This run uses the ASAP7 PDK with modified .lib files. The gates' delay, capacitance and power values were changed, so the results differ from those of the original ASAP7. The other PDK files (.lef, .gds, wire RC) are unchanged.

$ cat config.mk
export PLATFORM = asap7
export DESIGN_NAME = reset_sequencer
export DESIGN_NICKNAME = d
export VERILOG_FILES = /design/src/rtl/reset_sequencer_pkg.sv /design/src/rtl/sync_2ff.sv /design/src/rtl/reset_sequencer.sv
export SDC_FILE = /design/constraint.sdc
export NUM_CORES = 1
export LEC_CHECK = 0
export BC_NLDM_LIB_FILES = /design/modified/asap7sc7p5t_AO_RVT_FF_nldm_211120.lib /design/modified/asap7sc7p5t_INVBUF_RVT_FF_nldm_220122.lib /design/modified/asap7sc7p5t_OA_RVT_FF_nldm_211120.lib /design/modified/asap7sc7p5t_SIMPLE_RVT_FF_nldm_211120.lib /design/modified/asap7sc7p5t_SEQ_RVT_FF_nldm_220123.lib
export BUFFER_PORTS_ARGS = -buffer_cell BUFx2_ASAP7_75t_R
export CAP_MARGIN = 20
export CORE_MARGIN = 1
export CORE_UTILIZATION = 60
export CORNER = BC
export CTS_BUF_LIST = BUFx8_ASAP7_75t_R
export DETAILED_ROUTE_END_ITERATION = 8
export PLACE_DENSITY = 0.9
export SETUP_SLACK_MARGIN = 40.0
export SYNTH_ARGS = -nofsm -noshare
export SYNTH_HDL_FRONTEND = slang
export SYNTH_HIERARCHICAL = 1
export SYNTH_MINIMUM_KEEP_SIZE = 0
export SYNTH_SLANG_ARGS = --single-unit
$ cat constraint.sdc
# times in ps, capacitances in fF
create_clock -name clk14 -period 545 [get_ports clk14]
set_clock_uncertainty 5 [all_clocks]
set_input_delay 109 -clock clk14 [delete_from_list [all_inputs] [get_ports clk14]]
set_output_delay 109 -clock clk14 [all_outputs]
set_load 1 [all_outputs]
$ cat src/rtl/reset_sequencer_pkg.sv
// Shared definitions for the Apple-1 reset sequencer: FSM states, stage
// and source index constants, and the interval counter sizing helper.
package reset_sequencer_pkg;

  typedef enum logic [1:0] {
    ASSERT  = 2'd0,
    RELEASE = 2'd1,
    RUN     = 2'd2
  } state_e;

  // Stage indices, in release order
  localparam int STG_MEM    = 0;
  localparam int STG_PERIPH = 1;
  localparam int STG_CPU    = 2;

  // Reset request source indices; the power-on flag sits above them in cause
  localparam int SRC_OSD   = 0;
  localparam int SRC_KBD   = 1;
  localparam int SRC_DL    = 2;
  localparam int SRC_EXT   = 3;
  localparam int NSRC_DEF  = 4;
  localparam int CAUSE_POR = NSRC_DEF;

  // Counter width able to hold max(hold, gap)-1, never narrower than 1 bit
  function automatic int cnt_width(input int hold, input int gap);
    int m;
    m = (hold > gap) ? hold : gap;
    return (m <= 1) ? 1 : $clog2(m);
  endfunction

endpackage

$ cat src/rtl/sync_2ff.sv
// Two-flop synchronizer for level signals crossing into the local clock
// domain. Each bit is synchronized independently; resets to 0.
module sync_2ff #(
  parameter int WIDTH = 1
) (
  input  logic             clk,
  input  logic             rst_n,
  input  logic [WIDTH-1:0] d_i,
  output logic [WIDTH-1:0] q_o
);

  logic [WIDTH-1:0] meta_q;
  logic [WIDTH-1:0] sync_q;

  // Two back-to-back flops give the first stage a full cycle to resolve
  always_ff @(posedge clk or negedge rst_n) begin
    if (!rst_n) begin
      meta_q <= '0;
      sync_q <= '0;
    end else begin
      // NOTE: non-blocking assignments keep this a true two-stage shift; with
      // blocking ones both flops would load d_i on the same edge.
      meta_q <= d_i;
      sync_q <= meta_q;
    end
  end

  assign q_o = sync_q;

endmodule

$ cat src/rtl/reset_sequencer.sv
// Central reset controller: merges reset requesters into one reset event,
// holds every stage for HOLD_CYCLES enable ticks after the last request
// drops, then releases stages in ascending order STAGE_GAP ticks apart.
module reset_sequencer
  import reset_sequencer_pkg::*;
#(
  parameter int NSRC        = 4,
  parameter int NSTAGE      = 3,
  parameter int HOLD_CYCLES = 64,
  parameter int STAGE_GAP   = 16
) (
  input  logic              clk14,
  input  logic              rst_n,
  input  logic              enable,
  input  logic [NSRC-1:0]   req,
  input  logic [NSRC-1:0]   req_mask,
  output logic [NSTAGE-1:0] stage_rst,
  output logic              busy,
  output logic              done,
  output logic [NSRC:0]     cause
);

  localparam int CNT_W = cnt_width(HOLD_CYCLES, STAGE_GAP);
  localparam int IDX_W = $clog2(NSTAGE + 1);

  localparam logic [CNT_W-1:0]  HOLD_LAST = CNT_W'(HOLD_CYCLES - 1);
  localparam logic [CNT_W-1:0]  GAP_LAST  = CNT_W'(STAGE_GAP - 1);
  localparam logic [IDX_W-1:0]  IDX_LAST  = IDX_W'(NSTAGE - 1);
  localparam logic [NSTAGE-1:0] ALL_ON    = '1;

  state_e            state_q, state_d;
  logic [CNT_W-1:0]  cnt_q, cnt_d;
  logic [IDX_W-1:0]  idx_q, idx_d;
  logic [NSTAGE-1:0] stage_q, stage_d;
  logic              done_q, done_d;
  logic [NSRC:0]     cause_q, cause_d;

  logic [NSRC-1:0]   req_s;
  logic [NSRC-1:0]   hits;
  logic              act;

  sync_2ff #(
    .WIDTH (NSRC)
  ) u_req_sync (
    .clk   (clk14),
    .rst_n (rst_n),
    .d_i   (req),
    .q_o   (req_s)
  );

  // A masked source is treated exactly like a deasserted one
  assign hits = req_s & req_mask;
  assign act  = |hits;

  // Next-state logic: requests always win over the interval counter
  always_comb begin
    // NOTE: every output of this block gets a default first so no path
    // leaves a variable unassigned, which would infer a latch.
    state_d = state_q;
    cnt_d   = cnt_q;
    idx_d   = idx_q;
    stage_d = stage_q;
    done_d  = 1'b0;
    cause_d = cause_q;

    unique case (state_q)
      ASSERT: begin
        stage_d = ALL_ON;
        if (act) begin
          cnt_d   = '0;
          cause_d = cause_q | {1'b0, hits};
        end else if (enable) begin
          if (cnt_q == HOLD_LAST) begin
            cnt_d = '0;
            if (NSTAGE == 1) begin
              stage_d = '0;
              done_d  = 1'b1;
              state_d = RUN;
            end else begin
              stage_d[STG_MEM] = 1'b0;
              idx_d            = IDX_W'(1);
              state_d          = RELEASE;
            end
          end else begin
            cnt_d = cnt_q + CNT_W'(1);
          end
        end
      end

      RELEASE: begin
        if (act) begin
          stage_d = ALL_ON;
          cnt_d   = '0;
          cause_d = cause_q | {1'b0, hits};
          state_d = ASSERT;
        end else if (enable) begin
          if (cnt_q == GAP_LAST) begin
            stage_d = stage_q & ~(NSTAGE'(1) << idx_q);
            cnt_d   = '0;
            idx_d   = idx_q + IDX_W'(1);
            if (idx_q == IDX_LAST) begin
              done_d  = 1'b1;
              state_d = RUN;
            end
          end else begin
            cnt_d = cnt_q + CNT_W'(1);
          end
        end
      end

      RUN: begin
        stage_d = '0;
        if (act) begin
          // A fresh event starts from a clean cause record
          stage_d = ALL_ON;
          cnt_d   = '0;
          cause_d = {1'b0, hits};
          state_d = ASSERT;
        end
      end

      default: begin
        stage_d = ALL_ON;
        cnt_d   = '0;
        state_d = ASSERT;
      end
    endcase
  end

  // State and output registers; power-on is recorded as the reset cause
  always_ff @(posedge clk14 or negedge rst_n) begin
    if (!rst_n) begin
      state_q <= ASSERT;
      cnt_q   <= '0;
      idx_q   <= '0;
      stage_q <= ALL_ON;
      done_q  <= 1'b0;
      cause_q <= {1'b1, {NSRC{1'b0}}};
    end else begin
      state_q <= state_d;
      cnt_q   <= cnt_d;
      idx_q   <= idx_d;
      stage_q <= stage_d;
      done_q  <= done_d;
      cause_q <= cause_d;
    end
  end

  assign stage_rst = stage_q;
  assign busy      = |stage_q;
  assign done      = done_q;
  assign cause     = cause_q;

endmodule

$ cat asap7_excerpts/config.mk
# From asap7/config.mk (excerpt)
# The design's config.mk overrides what is set with ?=.
export DONT_USE_CELLS          = *x1p*_ASAP7* *xp*_ASAP7*
export DONT_USE_CELLS          += SDF* ICG*
export PLACE_DENSITY ?= 0.60
export MIN_ROUTING_LAYER       ?= M2
export MIN_CLK_ROUTING_LAYER   ?= M4
export MAX_ROUTING_LAYER       ?= M7
$ cat asap7_excerpts/tech.lef
# From asap7/lef/asap7_tech_1x_201209.lef (excerpt)
LAYER M2
  TYPE ROUTING ;
  DIRECTION HORIZONTAL ;
  WIDTH 0.018 ;
  PITCH 0.045 0.036 ;
END M2
LAYER M3
  TYPE ROUTING ;
  DIRECTION VERTICAL ;
  PITCH 0.036 ;
  WIDTH 0.018 ;
END M3
LAYER M4
  TYPE ROUTING ;
  DIRECTION HORIZONTAL ;
  PITCH 0.048 ;
  WIDTH 0.024 ;
END M4
LAYER M5
  TYPE ROUTING ;
  DIRECTION VERTICAL ;
  PITCH 0.048 ;
  WIDTH 0.024 ;
END M5
LAYER M6
  TYPE ROUTING ;
  DIRECTION HORIZONTAL ;
  PITCH 0.064 ;
  WIDTH 0.032 ;
END M6
LAYER M7
  TYPE ROUTING ;
  DIRECTION VERTICAL ;
  PITCH 0.064 ;
  WIDTH 0.032 ;
  TYPE ROUTING ;
  DIRECTION VERTICAL ;
END M7
# From asap7/lef/asap7sc7p5t_28_R_1x_220121a.lef (excerpt)
SITE asap7sc7p5t
  CLASS CORE ;
  SIZE 0.054 BY 0.270 ;
END asap7sc7p5t
$ cat asap7_excerpts/setRC.tcl
# From asap7/setRC.tcl (excerpt)
# kohm/um and fF/um, for estimates until the routed wires are extracted.
set_layer_rc -layer M2 -resistance 4.62311E-02 -capacitance 1.84542E-01
set_layer_rc -layer M3 -resistance 3.63251E-02 -capacitance 1.53955E-01
set_layer_rc -layer M4 -resistance 2.03083E-02 -capacitance 1.89434E-01
set_layer_rc -layer M5 -resistance 1.93005E-02 -capacitance 1.71593E-01
set_layer_rc -layer M6 -resistance 1.18619E-02 -capacitance 1.76146E-01
set_layer_rc -layer M7 -resistance 1.25311E-02 -capacitance 1.47030E-01
set_wire_rc -signal -resistance 3.23151E-02 -capacitance 1.73323E-01
set_wire_rc -clock -resistance 5.13971E-02 -capacitance 1.44549E-01
$ cat asap7_excerpts/modified/cells.lib
/* modified .lib (not the original values) */
/* Excerpt of the modified library that the flow read. It holds, for a selection of cell families,
   the type with the most total area after synthesis (run 1). Some cells of the worst setup path
   after layout (run 1) are included. Some of that path's arcs have their delay table, with only the
   index points near the path's slews and loads. Further tables are examples, with their first few
   index points only. Units and nominal conditions, the same in each file, are given once. Other
   cells, attributes and tables are omitted. */
/* /design/modified/asap7sc7p5t_AO_RVT_FF_nldm_211120.lib (modified) */
library (asap7sc7p5t_AO_RVT_FF_nldm_211120) {
  delay_model : table_lookup;
  capacitive_load_unit (1,ff);
  leakage_power_unit : "1pW";
  time_unit : "1ps";
  voltage_unit : "1V";
  nom_voltage : 0.77;
  lu_table_template (delay_template_7x7_x1) {
    variable_1 : input_net_transition;
    variable_2 : total_output_net_capacitance;
  }
  power_lut_template (power_template_7x7_x1) {
    variable_1 : input_transition_time;
    variable_2 : total_output_net_capacitance;
  }
  cell (AO21x1_ASAP7_75t_R) {
    area : 0.08748;
    leakage_power () {
      value : 93.4972;
    }
    pin (Y) {
      direction : output;
      function : "(A1 * A2) + (B)";
      timing () {
        related_pin : "A1";
        timing_sense : positive_unate;
        timing_type : combinational;
        cell_rise (delay_template_7x7_x1) {
          index_1 ("5, 10, 20");
          index_2 ("0.72, 1.44, 2.88");
          values ( \
            "11.075, 13.118, 16.7775", \
            "11.8635, 13.91, 17.5646", \
            "13.1692, 15.253, 18.9465" \
          );
        }
      }
      internal_power () {
        related_pin : "B";
        when : "(!A1 * !A2)";
        rise_power (power_template_7x7_x1) {
          index_1 ("5, 10, 20");
          index_2 ("0.72, 1.44, 2.88");
          values ( \
            "0.190581, 0.199547, 0.207323", \
            "0.18143, 0.188808, 0.196856", \
            "0.176072, 0.18276, 0.191259" \
          );
        }
      }
    }
    pin (A1) {
      direction : input;
      capacitance : 0.886611;
    }
    pin (A2) {
      direction : input;
      capacitance : 0.906867;
    }
    pin (B) {
      direction : input;
      capacitance : 0.907282;
    }
  }
}
/* /design/modified/asap7sc7p5t_INVBUF_RVT_FF_nldm_220122.lib (modified) */
library (asap7sc7p5t_INVBUF_RVT_FF_nldm_211120) {
  lu_table_template (delay_template_7x7_x1) {
    variable_1 : input_net_transition;
    variable_2 : total_output_net_capacitance;
  }
  power_lut_template (power_template_7x7_x1) {
    variable_1 : input_transition_time;
    variable_2 : total_output_net_capacitance;
  }
  cell (BUFx2_ASAP7_75t_R) {
    area : 0.0729;
    pin (Y) {
      direction : output;
      function : "A";
      timing () {
        related_pin : "A";
        timing_sense : positive_unate;
        timing_type : combinational;
        cell_fall (delay_template_7x7_x1) {
          index_1 ("5, 10, 20");
          index_2 ("1.44, 2.88");
          values ( \
            "17.6815, 20.5993", \
            "19.8436, 22.7635", \
            "23.9694, 26.9008" \
          );
        }
      }
    }
    pin (A) {
      direction : input;
      capacitance : 0.703991;
    }
  }
  cell (BUFx6f_ASAP7_75t_R) {
    area : 0.1458;
    leakage_power () {
      value : 268.758;
    }
    pin (Y) {
      direction : output;
      function : "A";
    }
    pin (A) {
      direction : input;
      capacitance : 1.62646;
    }
  }
  cell (INVx1_ASAP7_75t_R) {
    area : 0.04374;
    leakage_power () {
      value : 24.136;
    }
    pin (Y) {
      direction : output;
      function : "!A";
      timing () {
        related_pin : "A";
        timing_sense : negative_unate;
        timing_type : combinational;
        cell_fall (delay_template_7x7_x1) {
          index_1 ("10, 20");
          index_2 ("0.72, 1.44");
          values ( \
            "6.56058, 8.80975", \
            "8.25995, 11.2778" \
          );
        }
      }
      internal_power () {
        related_pin : "A";
        rise_power (power_template_7x7_x1) {
          index_1 ("5, 10, 20");
          index_2 ("0.72, 1.44");
          values ( \
            "0.165481, 0.17043", \
            "0.15933, 0.162308", \
            "0.161478, 0.162642" \
          );
        }
      }
    }
    pin (A) {
      direction : input;
      capacitance : 0.977714;
    }
  }
}
/* /design/modified/asap7sc7p5t_OA_RVT_FF_nldm_211120.lib (modified) */
library (asap7sc7p5t_OA_RVT_FF_nldm_211120) {
  lu_table_template (delay_template_7x7_x1) {
    variable_1 : input_net_transition;
    variable_2 : total_output_net_capacitance;
  }
  cell (OA21x2_ASAP7_75t_R) {
    area : 0.10206;
    leakage_power () {
      value : 132.6;
    }
    pin (Y) {
      direction : output;
      function : "(A1 * B) + (A2 * B)";
      timing () {
        related_pin : "A1";
        timing_sense : positive_unate;
        timing_type : combinational;
        cell_rise (delay_template_7x7_x1) {
          index_1 ("5, 10");
          index_2 ("1.44, 2.88");
          values ( \
            "16.5691, 19.25", \
            "18.1173, 20.7988" \
          );
        }
      }
    }
    pin (A1) {
      direction : input;
      capacitance : 0.859516;
    }
    pin (A2) {
      direction : input;
      capacitance : 0.901401;
    }
    pin (B) {
      direction : input;
      capacitance : 0.884486;
    }
  }
}
/* /design/modified/asap7sc7p5t_SIMPLE_RVT_FF_nldm_211120.lib (modified) */
library (asap7sc7p5t_SIMPLE_RVT_FF_nldm_250407) {
  lu_table_template (delay_template_7x7) {
    variable_1 : input_net_transition;
    variable_2 : total_output_net_capacitance;
  }
  cell (AND2x2_ASAP7_75t_R) {
    area : 0.08748;
    cell_leakage_power : 73.1116;
    leakage_power () {
      value : 73.1116;
    }
    pin (Y) {
      direction : output;
      function : "(A * B)";
    }
    pin (A) {
      direction : input;
      capacitance : 0.746496;
    }
    pin (B) {
      direction : input;
      capacitance : 0.761655;
    }
  }
  cell (AND3x1_ASAP7_75t_R) {
    area : 0.08748;
    pin (Y) {
      direction : output;
      function : "(A * B * C)";
      timing () {
        related_pin : "B";
        timing_sense : positive_unate;
        timing_type : combinational;
        cell_rise (delay_template_7x7) {
          index_1 ("20, 40, 80");
          index_2 ("0.72, 1.44");
          values ( \
            "17.2298, 19.5278", \
            "19.606, 21.966", \
            "23.0846, 25.4915" \
          );
        }
      }
    }
    pin (A) {
      direction : input;
      capacitance : 0.862385;
    }
    pin (B) {
      direction : input;
      capacitance : 0.80843;
    }
    pin (C) {
      direction : input;
      capacitance : 0.85195;
    }
  }
  cell (NAND2x1_ASAP7_75t_R) {
    area : 0.08748;
    cell_leakage_power : 75.2135;
    leakage_power () {
      value : 75.2135;
    }
    pin (Y) {
      direction : output;
      function : "(!A) + (!B)";
      timing () {
        related_pin : "A";
        timing_sense : negative_unate;
        timing_type : combinational;
        cell_rise (delay_template_7x7) {
          index_1 ("5, 10");
          index_2 ("0.72, 1.44");
          values ( \
            "9.61613, 12.0989", \
            "11.6485, 14.1462" \
          );
        }
      }
    }
    pin (A) {
      direction : input;
      capacitance : 1.17609;
    }
    pin (B) {
      direction : input;
      capacitance : 1.1778;
    }
  }
  cell (NOR2x1_ASAP7_75t_R) {
    area : 0.08748;
    cell_leakage_power : 27.065;
    leakage_power () {
      value : 27.065;
    }
    pin (Y) {
      direction : output;
      function : "(!A * !B)";
      timing () {
        related_pin : "A";
        timing_sense : negative_unate;
        timing_type : combinational;
        cell_rise (delay_template_7x7) {
          index_1 ("5, 10");
          index_2 ("0.72, 1.44");
          values ( \
            "7.34494, 9.38989", \
            "8.66425, 10.7745" \
          );
        }
      }
    }
    pin (A) {
      direction : input;
      capacitance : 1.30733;
    }
    pin (B) {
      direction : input;
      capacitance : 1.32503;
    }
  }
  cell (OR2x2_ASAP7_75t_R) {
    area : 0.08748;
    cell_leakage_power : 108.935;
    leakage_power () {
      value : 108.935;
    }
    pin (Y) {
      direction : output;
      function : "(A) + (B)";
      timing () {
        related_pin : "A";
        timing_sense : positive_unate;
        timing_type : combinational;
        cell_rise (delay_template_7x7) {
          index_1 ("5, 10");
          index_2 ("1.44, 2.88, 5.76");
          values ( \
            "12.1411, 14.1431, 17.6724", \
            "13.4677, 15.4646, 19.0004" \
          );
        }
      }
    }
    pin (A) {
      direction : input;
      capacitance : 0.637272;
    }
    pin (B) {
      direction : input;
      capacitance : 0.634967;
    }
  }
  cell (TIEHIx1_ASAP7_75t_R) {
    area : 0.04374;
    cell_leakage_power : 0.67458;
    leakage_power () {
      value : 0.67458;
    }
    pin (H) {
      direction : output;
      function : "1";
    }
  }
}
/* /design/modified/asap7sc7p5t_SEQ_RVT_FF_nldm_220123.lib (modified) */
library (asap7sc7p5t_SEQ_RVT_FF_nldm_220123) {
  lu_table_template (delay_template_7x7) {
    variable_1 : input_net_transition;
    variable_2 : total_output_net_capacitance;
  }
  power_lut_template (passive_power_template_7x1) {
    variable_1 : input_transition_time;
  }
  cell (DFFASRHQNx1_ASAP7_75t_R) {
    area : 0.37908;
    leakage_power () {
      value : 127.75;
    }
    pin (QN) {
      direction : output;
      function : "IQN";
      timing () {
        related_pin : "CLK";
        timing_sense : non_unate;
        timing_type : rising_edge;
        cell_rise (delay_template_7x7) {
          index_1 ("10, 20");
          index_2 ("1.44, 2.88, 5.76");
          values ( \
            "45.7811, 52.1384, 62.6852", \
            "48.733, 55.0898, 65.6399" \
          );
        }
      }
    }
    pin (CLK) {
      direction : input;
      capacitance : 0.583656;
      internal_power () {
        when : "(!D * !RESETN * !SETN * !QN)";
        rise_power (passive_power_template_7x1) {
          index_1 ("5, 10, 20");
          values ( \
            "0.41478, 0.408778, 0.402965" \
          );
        }
      }
    }
    pin (D) {
      direction : input;
      capacitance : 0.723178;
    }
    pin (RESETN) {
      direction : input;
      capacitance : 0.931374;
    }
    pin (SETN) {
      direction : input;
      capacitance : 1.35077;
    }
    ff (IQN,IQNN) {
      clear : "!SETN";
      clocked_on : "CLK";
      next_state : "!D";
      preset : "!RESETN";
    }
  }
}
(results with the modified .lib)
# Use of the excerpt's cells after synthesis (run 1)
[synth_cells_by_type] cell="DFFASRHQNx1" count=27 area_um2=10.235
[synth_cells_by_type] cell="AO21x1" count=11 area_um2=0.962
[synth_cells_by_type] cell="INVx1" count=19 area_um2=0.831
[synth_cells_by_type] cell="NAND2x1" count=8 area_um2=0.700
[synth_cells_by_type] cell="AND2x2" count=7 area_um2=0.612
[synth_cells_by_type] cell="OR2x2" count=6 area_um2=0.525
[synth_cells_by_type] cell="OA21x2" count=4 area_um2=0.408
[synth_cells_by_type] cell="AND3x1" count=4 area_um2=0.350
[synth_cells_by_type] cell="BUFx6f" count=2 area_um2=0.292
[synth_cells_by_type] cell="NOR2x1" count=3 area_um2=0.262
[synth_cells_by_type] cell="BUFx2" count=3 area_um2=0.219
[synth_cells_by_type] cell="TIEHIx1" count=2 area_um2=0.087
[synth_cells_by_type] cell="types not in the excerpt (12)" count=37 area_um2=3.864
[synth_cells_by_type] cell="all cells" count=133 area_um2=19.348

# Cell delays on the worst setup path of the routed design (run 1)
# With extracted wires. A load is pins plus wire; the timer also models wire resistance, so a delay can differ from the table's value at that load.
[layout_path_start] path_kind="register to output" launch_clock_arrival_ps=48.0
[layout_arcs] cell="DFFASRHQNx1" pins="CLK->QN" edges="rise->rise" wire_delay_in_ps=0.0 in_slew_ps=19.0 fanout=3 load_cap_fF=2.96 cell_delay_ps=54.9 t_out_ps=103.0
[layout_arcs] cell="AND3x1" pins="B->Y" edges="rise->rise" wire_delay_in_ps=0.2 in_slew_ps=30.7 fanout=1 load_cap_fF=1.10 cell_delay_ps=19.7 t_out_ps=122.9
[layout_arcs] cell="INVx1" pins="A->Y" edges="rise->fall" wire_delay_in_ps=0.1 in_slew_ps=10.2 fanout=1 load_cap_fF=0.76 cell_delay_ps=6.7 t_out_ps=129.7
[layout_arcs] cell="BUFx2" pins="A->Y" edges="fall->fall" wire_delay_in_ps=0.0 in_slew_ps=7.4 fanout=1 load_cap_fF=1.13 cell_delay_ps=18.1 t_out_ps=147.8
[layout_path_end] arrival_ps=147.9 t_required_ps=431.0 path_slack_ps=283.1

(results with the modified .lib)
==> results.yml, run 1 <==
worst_setup_path:
  crit_family: "flip-flops"
  worst-endpoint-arrival_ps: 148
  ff2ff_setup_slack_ps: 332
  cp.depth: 3
  slowest_stage: "DFFASRHQNx1"
  start_kind: "flip-flop"
  r2r-start: "cnt_q[0]"
  max_stage_delay_ps: 55
  crit_end: "busy"
  endpoint_kind: "output pin"
  critPathBufInv: 2
  timing.critical_path.from: "stage_rst[0]"
  required_ps: 431
  ff2ff_path_depth: 5
  cp_max_fo: 3
  worst_r2r_endpoint: "idx_q[0]"
  path_cells: "AND3x1 -> INVx1 -> BUFx2"
  worstSetupPathType: "flip-flop to output pin"
cts:
  holdBufCountCts: 0
  ctsRootBufferMaster: "BUFx8"
  cts_setup_buffers: 0
  htree_levels: 1
  post_cts_resized: 0
  path_clk_slew_ps: 20
  clk_latency_ps: 49
  cts_tree: "done"
  cts_buffers: 3
  cts_sinks: 27
  clk_path_buf_depth: 2
global_routing:
  grt_pass1_wl_um: 554
  grt_usage_pct: 7.43
  overflow: 0
  grt_pass1_vias: 1308
  grt_max_degree: 28
yosys:
  synth_cell_type_count: 24
  synth_seq_cells: 27
  syn_area_per_cell_um2: 0.145
  syn-instance-count: 133
  yosysWarnings: 33
  ys_seq_area_share_pct: 52.9
  syn_area_um2: 19.3
power:
  vdd_drop_max_mv: 4.73
  power.density_nw_per_um2: 6060
  report.power.total_uw: 140
  power_leakage_nw: 10.5
detailed_routing:
  routed-via-count: 1297
  vias_per_cell: 5.98
  dr.pass1.iters: 2
  wl_um: 327
  drt_iter0_markers: 44
  routedWlPerCell_um: 1.51
  drt.antenna.violating_nets: 0
  route.detailed.drc: 0
sta:
  hold_violations: 0
  finalSetupViolations: 0
  setup_tns_ps: 0
  tightestPinTransition_ps: 131
  slew-limit-headroom_pct: 58.9
  slew_viol_final: 0
  grt_setup_unrepaired: "no"
  min_period_ps: 262
  fin_crit_sh_pct: 48.1
  max_freq_ghz: 3.82
worst_hold_path:
  hold_depth: 1
  hold_path_class: "flip-flop to flip-flop"
outcome:
  status: "finished clean"
placed_design:
  dpl_cell_area_um2: 22.6
  gp_congestion: 0.487
  place_hpwl_um: 263
  io_buffers: 20
floorplan:
  start_util_pct: 63.8
  rows: 20
  core_area_um2: 30.3
  num_io_pins: 21
  die_w_um: 7.68
  die_h_um: 7.68
  dieArea_um2: 59.0
layout:
  fin_util_pct: 76.3
  num-nets-final: 189
  num_antenna_cells: 0
  syn2layout_area_growth_pct: 19.7
  layout-drive-gt1-share_pct: 28.2
  final_area_um2: 23.2
  final_cell_mix: "27 x DFFASRHQNx1, 27 x TIEHIx1, 20 x BUFx2, 19 x INVx1, 11 x AO21x1"
flow_run:
  max_cap_viol_count: 0
registers in the layout, indices dropped and copies added (netlist names):
signal and cells:
cause 5, cnt_q 6, done 1, idx_q 2, stage_rst 3, state_q 2
u_req_sync/meta_q 4, u_req_sync/q_o 4
cell usage after synthesis (all sizes together):
library cell | count | area [um2]
DFFASRHQN | 27 | 10.2
INV | 27 | 1.30
AO21 | 11 | 0.962
NAND2 | 8 | 0.700
AND2 | 7 | 0.612
OR2 | 6 | 0.525
AO32 | 5 | 0.583
AOI21 | 5 | 0.583
BUF | 5 | 0.510
AND3 | 4 | 0.350
OA21 | 4 | 0.408
OR3 | 4 | 0.350
NOR2 | 3 | 0.262
OAI21 | 3 | 0.350
OR4 | 3 | 0.306
AND4 | 2 | 0.204
AO22 | 2 | 0.262
NAND3 | 2 | 0.321
TIEHI | 2 | 0.0875
AOI211 | 1 | 0.175
OA22 | 1 | 0.146
OR5 | 1 | 0.117
per-layer routing:
| layer | GRT usage, % | vias to the layer above | wire length, um |
|---|---|---|---|
| M4 | 2.26 | 16 | 33 |
| M1 | - | 494 | - |
| M3 | 17.5 | 79 | 188 |
| M6 | 0 | 0 | 0 |
| M7 | 0 | - | 0 |
| M2 | 13.2 | 708 | 91 |
| M5 | 2.96 | 0 | 13 |
report_power, final:
part	internal, mW	leakage, nW	switching, mW
combinational	0.00496	7.91	0.00976
clock	0.0286	0.507	0.0268
sequential	0.0686	2.10	0.00148
how the worst min path moves through the flow:
stage                               startpoint           endpoint  slack, ps
after CTS                 u_req_sync/meta_q[3]  u_req_sync/q_o[3]         33
after global routing      u_req_sync/meta_q[0]  u_req_sync/q_o[0]         36
after detailed placement  u_req_sync/meta_q[0]  u_req_sync/q_o[0]         34
after floorplan           u_req_sync/meta_q[0]  u_req_sync/q_o[0]         33
final                     u_req_sync/meta_q[3]  u_req_sync/q_o[3]         33
after global placement    u_req_sync/meta_q[2]  u_req_sync/q_o[2]         33
per-stage QoR:
stage	hold slack [ps]	worst slack, ps	std cells
finish	33.2	283	217
floorplan	33.3	299	158
CTS	33.3	283	217
global placement	33.5	282	213
global route	35.5	279	217
detailed placement	34.3	279	213
final cells by class:
| cell class | instances | area (um2) |
|---|---|---|
| tap | 40 | 1.17 |
| clock inverter | 1 | 0.0729 |
| sequential | 27 | 10.2 |
| timing repair buffer | 20 | 1.46 |
| multi-input combinational | 72 | 7.22 |
| inverter | 27 | 1.30 |
| tie | 27 | 1.18 |
| clock buffer | 3 | 0.525 |
| fill | 133 | 7.17 |
cell families after synthesis:
kind of cell	count (synthesis)	synth area share, %
AO/OA/AOI/OAI	32	17.9
flip-flops	27	52.9
other	2	0.452
buffers and inverters	32	9.34
AND/OR/NAND/NOR	40	19.4
No activity file was read; power rests on OpenSTA's default activity.
==> run 2: changes to the inputs <==
--- a/config.mk
+++ b/config.mk
@@ -9,11 +9,11 @@
 export BUFFER_PORTS_ARGS = -buffer_cell BUFx2_ASAP7_75t_R
 export CAP_MARGIN = 20
 export CORE_MARGIN = 1
-export CORE_UTILIZATION = 60
+export CORE_UTILIZATION = 53
 export CORNER = BC
 export CTS_BUF_LIST = BUFx8_ASAP7_75t_R
 export DETAILED_ROUTE_END_ITERATION = 8
-export PLACE_DENSITY = 0.9
+export PLACE_DENSITY = 0.85
 export SETUP_SLACK_MARGIN = 40.0
 export SYNTH_ARGS = -nofsm -noshare
 export SYNTH_HDL_FRONTEND = slang
==> constraint.sdc (replaced) <==
# times in ps, capacitances in fF
create_clock -name clk14 -period 210 [get_ports clk14]
set_clock_uncertainty 5 [all_clocks]
set_input_delay 42 -clock clk14 [delete_from_list [all_inputs] [get_ports clk14]]
set_output_delay 42 -clock clk14 [all_outputs]
set_load 1 [all_outputs]
(results with the modified .lib)
==> run 2 against run 1 <==
Effect of this change:
- final cell count is 15% higher
- critical path depth stayed put
- setup slack worse by 270 ps
- sequential power grew to 2.6 times the previous value
- die area is 9.7% higher
- wire length is 12% higher
- clock power grew to 2.7 times the previous value
==> results.yml, run 2 (synthesis results as in run 1) <==
outcome:
  status: "finished clean"
sta:
  slew-limit-headroom_pct: 63.9
  hold_violations: 0
  min_period_ps: 195
  grt_setup_unrepaired: "yes"
  max_freq_ghz: 5.14
  fin_crit_sh_pct: 92.6
  slew_viol_final: 0
  finalSetupViolations: 0
  tightestPinTransition_ps: 115
  setup_tns_ps: 0
detailed_routing:
  routed-via-count: 1427
  dr_wl_m3_um: 203
  drt.antenna.violating_nets: 0
  dr.pass1.iters: 3
  m4_wirelength_um: 26
  wl_um: 366
  routedWlPerCell_um: 1.46
  vias_per_cell: 5.71
  route.detailed.drc: 0
  drt_iter0_markers: 41
  m2_length_um: 120
layout:
  final_common_cell: "BUFx3"
  final_cells: 250
  num-nets-final: 218
  layout-drive-gt1-share_pct: 43.2
  final_cell_mix: "33 x BUFx3, 27 x DFFASRHQNx1, 27 x TIEHIx1, 18 x INVx1, 14 x BUFx2"
  fin_util_pct: 74.7
  largest_reg_flops: 6
  fillers: 159
  top_register: "cnt_q"
  num_antenna_cells: 0
  syn2layout_area_growth_pct: 37.5
global_routing:
  overflow: 0
  grt_pass1_wl_um: 611
  use_m2_pct: 12.8
  m4_usage_pct: 2.27
  gr-usage-m3_pct: 17.0
  grt_max_degree: 24
  grt_usage_pct: 7.32
  grt_busiest_layer: "M3"
  grt_pass1_vias: 1451
worst_hold_path:
  hold_path_class: "input port to flip-flop"
floorplan:
  die_w_um: 8.04
  num_io_pins: 21
  rows: 22
  start_util_pct: 54.3
  die_h_um: 8.04
  dieArea_um2: 64.7
  core_area_um2: 35.6
placed_design:
  dp.cells: 225
  gp_congestion: 0.483
  io_buffers: 20
  place_hpwl_um: 246
flow_run:
  max_cap_viol_count: 0
worst_setup_path:
  r2r-start: "cnt_q[1]"
  start_kind: "flip-flop"
  worstSetupPathType: "flip-flop to output pin"
  timing.critical_path.from: "stage_rst[0]"
  worst_r2r_endpoint: "idx_q[0]"
  slowest_stage: "DFFASRHQNx1"
  worst-endpoint-arrival_ps: 148
  endpoint_kind: "output pin"
  required_ps: 163
  cp_max_fo: 3
  ff2ff_path_depth: 5
  path_cells: "AND3x1 -> INVx1 -> BUFx3"
  max_stage_delay_ps: 55
  critPathBufInv: 2
  crit_family: "flip-flops"
  crit_end: "busy"
  cp.depth: 3
  ff2ff_setup_slack_ps: 16
cts:
  ctsRootBufferMaster: "BUFx8"
  htree_levels: 1
  path_clk_slew_ps: 20
  cts_tree: "done"
  cts_buffers: 3
  clk_latency_ps: 49
  cts_sinks: 27
  clk_path_buf_depth: 2
power:
  vdd_drop_max_mv: 6.68
  power_leakage_nw: 15.5
  power.density_nw_per_um2: 14300
  report.power.total_uw: 380
-- run 2: changes by cell type in the layout (fill, tap and decap cells not counted), sizes merged --
cell / change
BUF: +29
-- run 2: metal layers --
| layer | vias to the layer above | share of wire [%] |
|---|---|---|
| M1 | 552 | - |
| M2 | 779 | 33 |
| M3 | 77 | 55 |
| M4 | 19 | 7.1 |
| M5 | 0 | 4.1 |
| M6 | 0 | 0 |
| M7 | - | 0 |
-- run 2: worst register-to-register path: cells and delay by family, from the launching register on --
| kind | cells | stage delay, ps |
|---|---|---|
| flip-flops | 1 | 52 |
| AND/OR/NAND/NOR | 4 | 97 |
| AO/OA/AOI/OAI | 1 | 26 |
-- run 2: worst min path at each step --
stage	from	end	slack (ps)	cells after the start
floorplan	rst_n	cause[4]	9	0
global placement	u_req_sync/meta_q[3]	u_req_sync/q_o[3]	33	1
detailed placement	u_req_sync/meta_q[1]	u_req_sync/q_o[1]	34	1
CTS	req[2]	u_req_sync/meta_q[2]	3	2
global route	req[2]	u_req_sync/meta_q[2]	2	2
finish	req[2]	u_req_sync/meta_q[2]	3	2
-- run 2: timing repair --
item                                    4_1_cts  5_1_grt
endpoints found under the hold margin         4        0
resized for setup                            18        1
setup buffers                                13        4
hold buffers                                  4        0
endpoints found under the setup margin       26       27
pin swaps                                    10        4
-- run 2: power breakdown --
group	internal, mW	switching, mW	total, mW
sequential	0.178	0.00292	0.181
combinational	0.0215	0.0294	0.0510
clock	0.0744	0.0739	0.148
-- run 2: per-stage QoR --
stage | setup slack, ps | area [um2] | hold slack, ps
3_5_place_dp | 12.9 | 23.6 | 34.0
6_report | 15.5 | 26.6 | 3.15
5_1_grt | 10.8 | 26.6 | 1.88
4_1_cts | 14.7 | 26.2 | 3.01
3_3_place_gp | 15.1 | 23.6 | 33.4
2_1_floorplan | 5.78 | 20.7 | 8.89
-- run 2: layout make-up --
cell class              count  area (um2)  share of cell area [%]
clock buffers               3       0.525                    1.97
clock inverters             1      0.0729                   0.274
inverters                  27        1.31                    4.93
multi-input cells          72        7.81                    29.4
flip-flops and latches     27        10.2                    38.5
well taps                  44        1.28                    4.82
tie cells                  27        1.18                    4.44
repair buffers             49        4.17                    15.7
==> run 3: changes to the inputs <==
--- a/config.mk
+++ b/config.mk
@@ -13,7 +13,7 @@
 export CORNER = BC
 export CTS_BUF_LIST = BUFx8_ASAP7_75t_R
 export DETAILED_ROUTE_END_ITERATION = 8
-export PLACE_DENSITY = 0.85
+export PLACE_DENSITY = 0.86
 export SETUP_SLACK_MARGIN = 40.0
 export SYNTH_ARGS = -nofsm -noshare
 export SYNTH_HDL_FRONTEND = slang
(results with the modified .lib)
==> run 3 against run 2 <==
Effect of this change:
- first-iteration DRC count shrank 83%
- clock-buffer cell count unchanged
- worst hold slack improved by 0.21 ps
- largest cell class unchanged
- final cell count up 2.4%
- largest power group unchanged
- power about the same
- highest routed layer unchanged
- combinational power up 3.9%
- core utilization up 1.9 points
- via count is 4.5% higher
- fmax shrank 0.53%
- wire length grew 4.6%
- critical path depth is the same
==> results.yml, run 3 (synthesis results as in run 1) <==
worst_setup_path:
  required_ps: 163
  ff2ff_path_depth: 5
  endpoint_kind: "output pin"
  worstSetupPathType: "flip-flop to output pin"
  ff2ff_setup_slack_ps: 17
  cp_max_fo: 3
  worst-endpoint-arrival_ps: 149
  start_kind: "flip-flop"
  r2r-start: "cnt_q[2]"
  timing.critical_path.from: "stage_rst[0]"
  worst_r2r_endpoint: "idx_q[0]"
sta:
  slew_viol_final: 0
  finalSetupViolations: 0
  hold_violations: 0
  fin_hold_ws_ps: 3.35
  grt_setup_unrepaired: "yes"
  setup_tns_ps: 0
  tightestPinTransition_ps: 104
  slew-limit-headroom_pct: 67.6
  min_period_ps: 196
  setup_slack_ps: 14.4
  fin_crit_sh_pct: 93.1
  max_freq_ghz: 5.11
layout:
  syn2layout_area_growth_pct: 40.9
  layout-drive-gt1-share_pct: 45.3
  top_register: "cnt_q"
  final_cell_mix: "40 x BUFx3, 27 x DFFASRHQNx1, 27 x TIEHIx1, 18 x INVx1, 14 x BUFx2"
  largest_reg_flops: 6
  final_cells: 256
  num-nets-final: 224
  num_antenna_cells: 0
  final_common_cell: "BUFx3"
  final_area_um2: 27.3
global_routing:
  grt_usage_pct: 7.29
  overflow: 0
  grt_pass1_vias: 1466
  grt_max_degree: 21
  grt_pass1_wl_um: 619
cts:
  cts_sinks: 27
  ctsRootBufferMaster: "BUFx8"
  cts_buffers: 3
  clk_path_buf_depth: 2
  path_clk_slew_ps: 21
  htree_levels: 1
  cts_tree: "done"
  clk_latency_ps: 49
worst_hold_path:
  hp-start: "req[3]"
  hold_path_class: "input port to flip-flop"
  min_to: "u_req_sync/meta_q[3]"
  hold_depth: 2
placed_design:
  place_hpwl_um: 259
  dp.cells: 224
  dpl_cell_area_um2: 23.5
  gp_congestion: 0.476
  pre_cts_ws_ps: 12.2
  io_buffers: 20
floorplan:
  start_util_pct: 54.3
  rows: 22
  die_h_um: 8.04
  dieArea_um2: 64.7
  core_area_um2: 35.6
  die_w_um: 8.04
  num_io_pins: 21
detailed_routing:
  drt.antenna.violating_nets: 0
  routedWlPerCell_um: 1.50
  routed-via-count: 1491
  dr.pass1.iters: 2
  wl_um: 383
  drt_iter0_markers: 7
  route.detailed.drc: 0
  vias_per_cell: 5.82
power:
  p_sw_share_pct: 27.7
  internal-power_uw: 275
  clkPwrFrac_pct: 38.6
  seqPwrFrac_pct: 47.5
  power_leakage_nw: 16.4
  p_switching_uw: 105
  p_comb_share_pct: 13.9
  power.density_nw_per_um2: 14000
  vdd_drop_max_mv: 5.25
outcome:
  status: "finished clean"
flow_run:
  max_cap_viol_count: 0
-- run 3: cell count changes in the layout (fill, tap and decap cells not counted), sizes merged --
cell,before,now
BUF,52,58
-- run 3: repair_timing --
action,in CTS,in global routing
endpoints found under the setup margin,29,28
endpoints found under the hold margin,4,0
resized for setup,22,0
setup buffers,17,7
pin swaps,13,16
hold buffers,4,0
-- run 3: routing by layer --
metal	routed length (um)	global-route usage, %	vias up
M4	31	1.76	15
M2	114	13.1	816
M3	223	18.1	96
M7	0	0	-
M1	-	-	564
M6	0	0	0
M5	13	2.12	0
-- run 3: power groups by stage --
stage                     clock [mW]  sequential [mW]  combinational, mW
after floorplan                    0            0.187             0.0291
after global placement             0            0.186             0.0416
after detailed placement           0            0.186             0.0424
after CTS                      0.148            0.181             0.0507
after global routing           0.151            0.181             0.0549
final                          0.147            0.181             0.0530
-- run 3: area by class of cell --
type                            count  area (um2)
Timing Repair Buffer               55        4.67
Tie cell                           27        1.18
Inverter                           27        1.31
Clock buffer                        3       0.525
Tap cell                           44        1.28
Sequential cell                    27        10.2
Clock inverter                      1      0.0729
Multi-Input combinational cell     72        7.99
Fill cell                         161        8.34
-- run 3: worst max-delay path by stage --
| stage | slack [ps] | depth (start not counted) | end |
|---|---|---|---|
| global route | 10 | 3 | busy |
| floorplan | 6 | 6 | idx_q[0] |
| global placement | 15 | 5 | idx_q[0] |
| finish | 14 | 3 | busy |
| CTS | 14 | 3 | busy |
| detailed placement | 12 | 5 | idx_q[0] |
-- run 3: worst max-delay path: stages, from the launching register on --
cell         delay [ps]
DFFASRHQNx1          55
AND3x1               19
INVx1                 7
BUFx3                17
-- run 3: per-stage QoR --
step,total power [mW],utilization [%]
finish,0.380,76.6
global placement,0.228,66.0
detailed placement,0.229,66.0
CTS,0.379,74.9
global route,0.387,76.6
floorplan,0.216,-
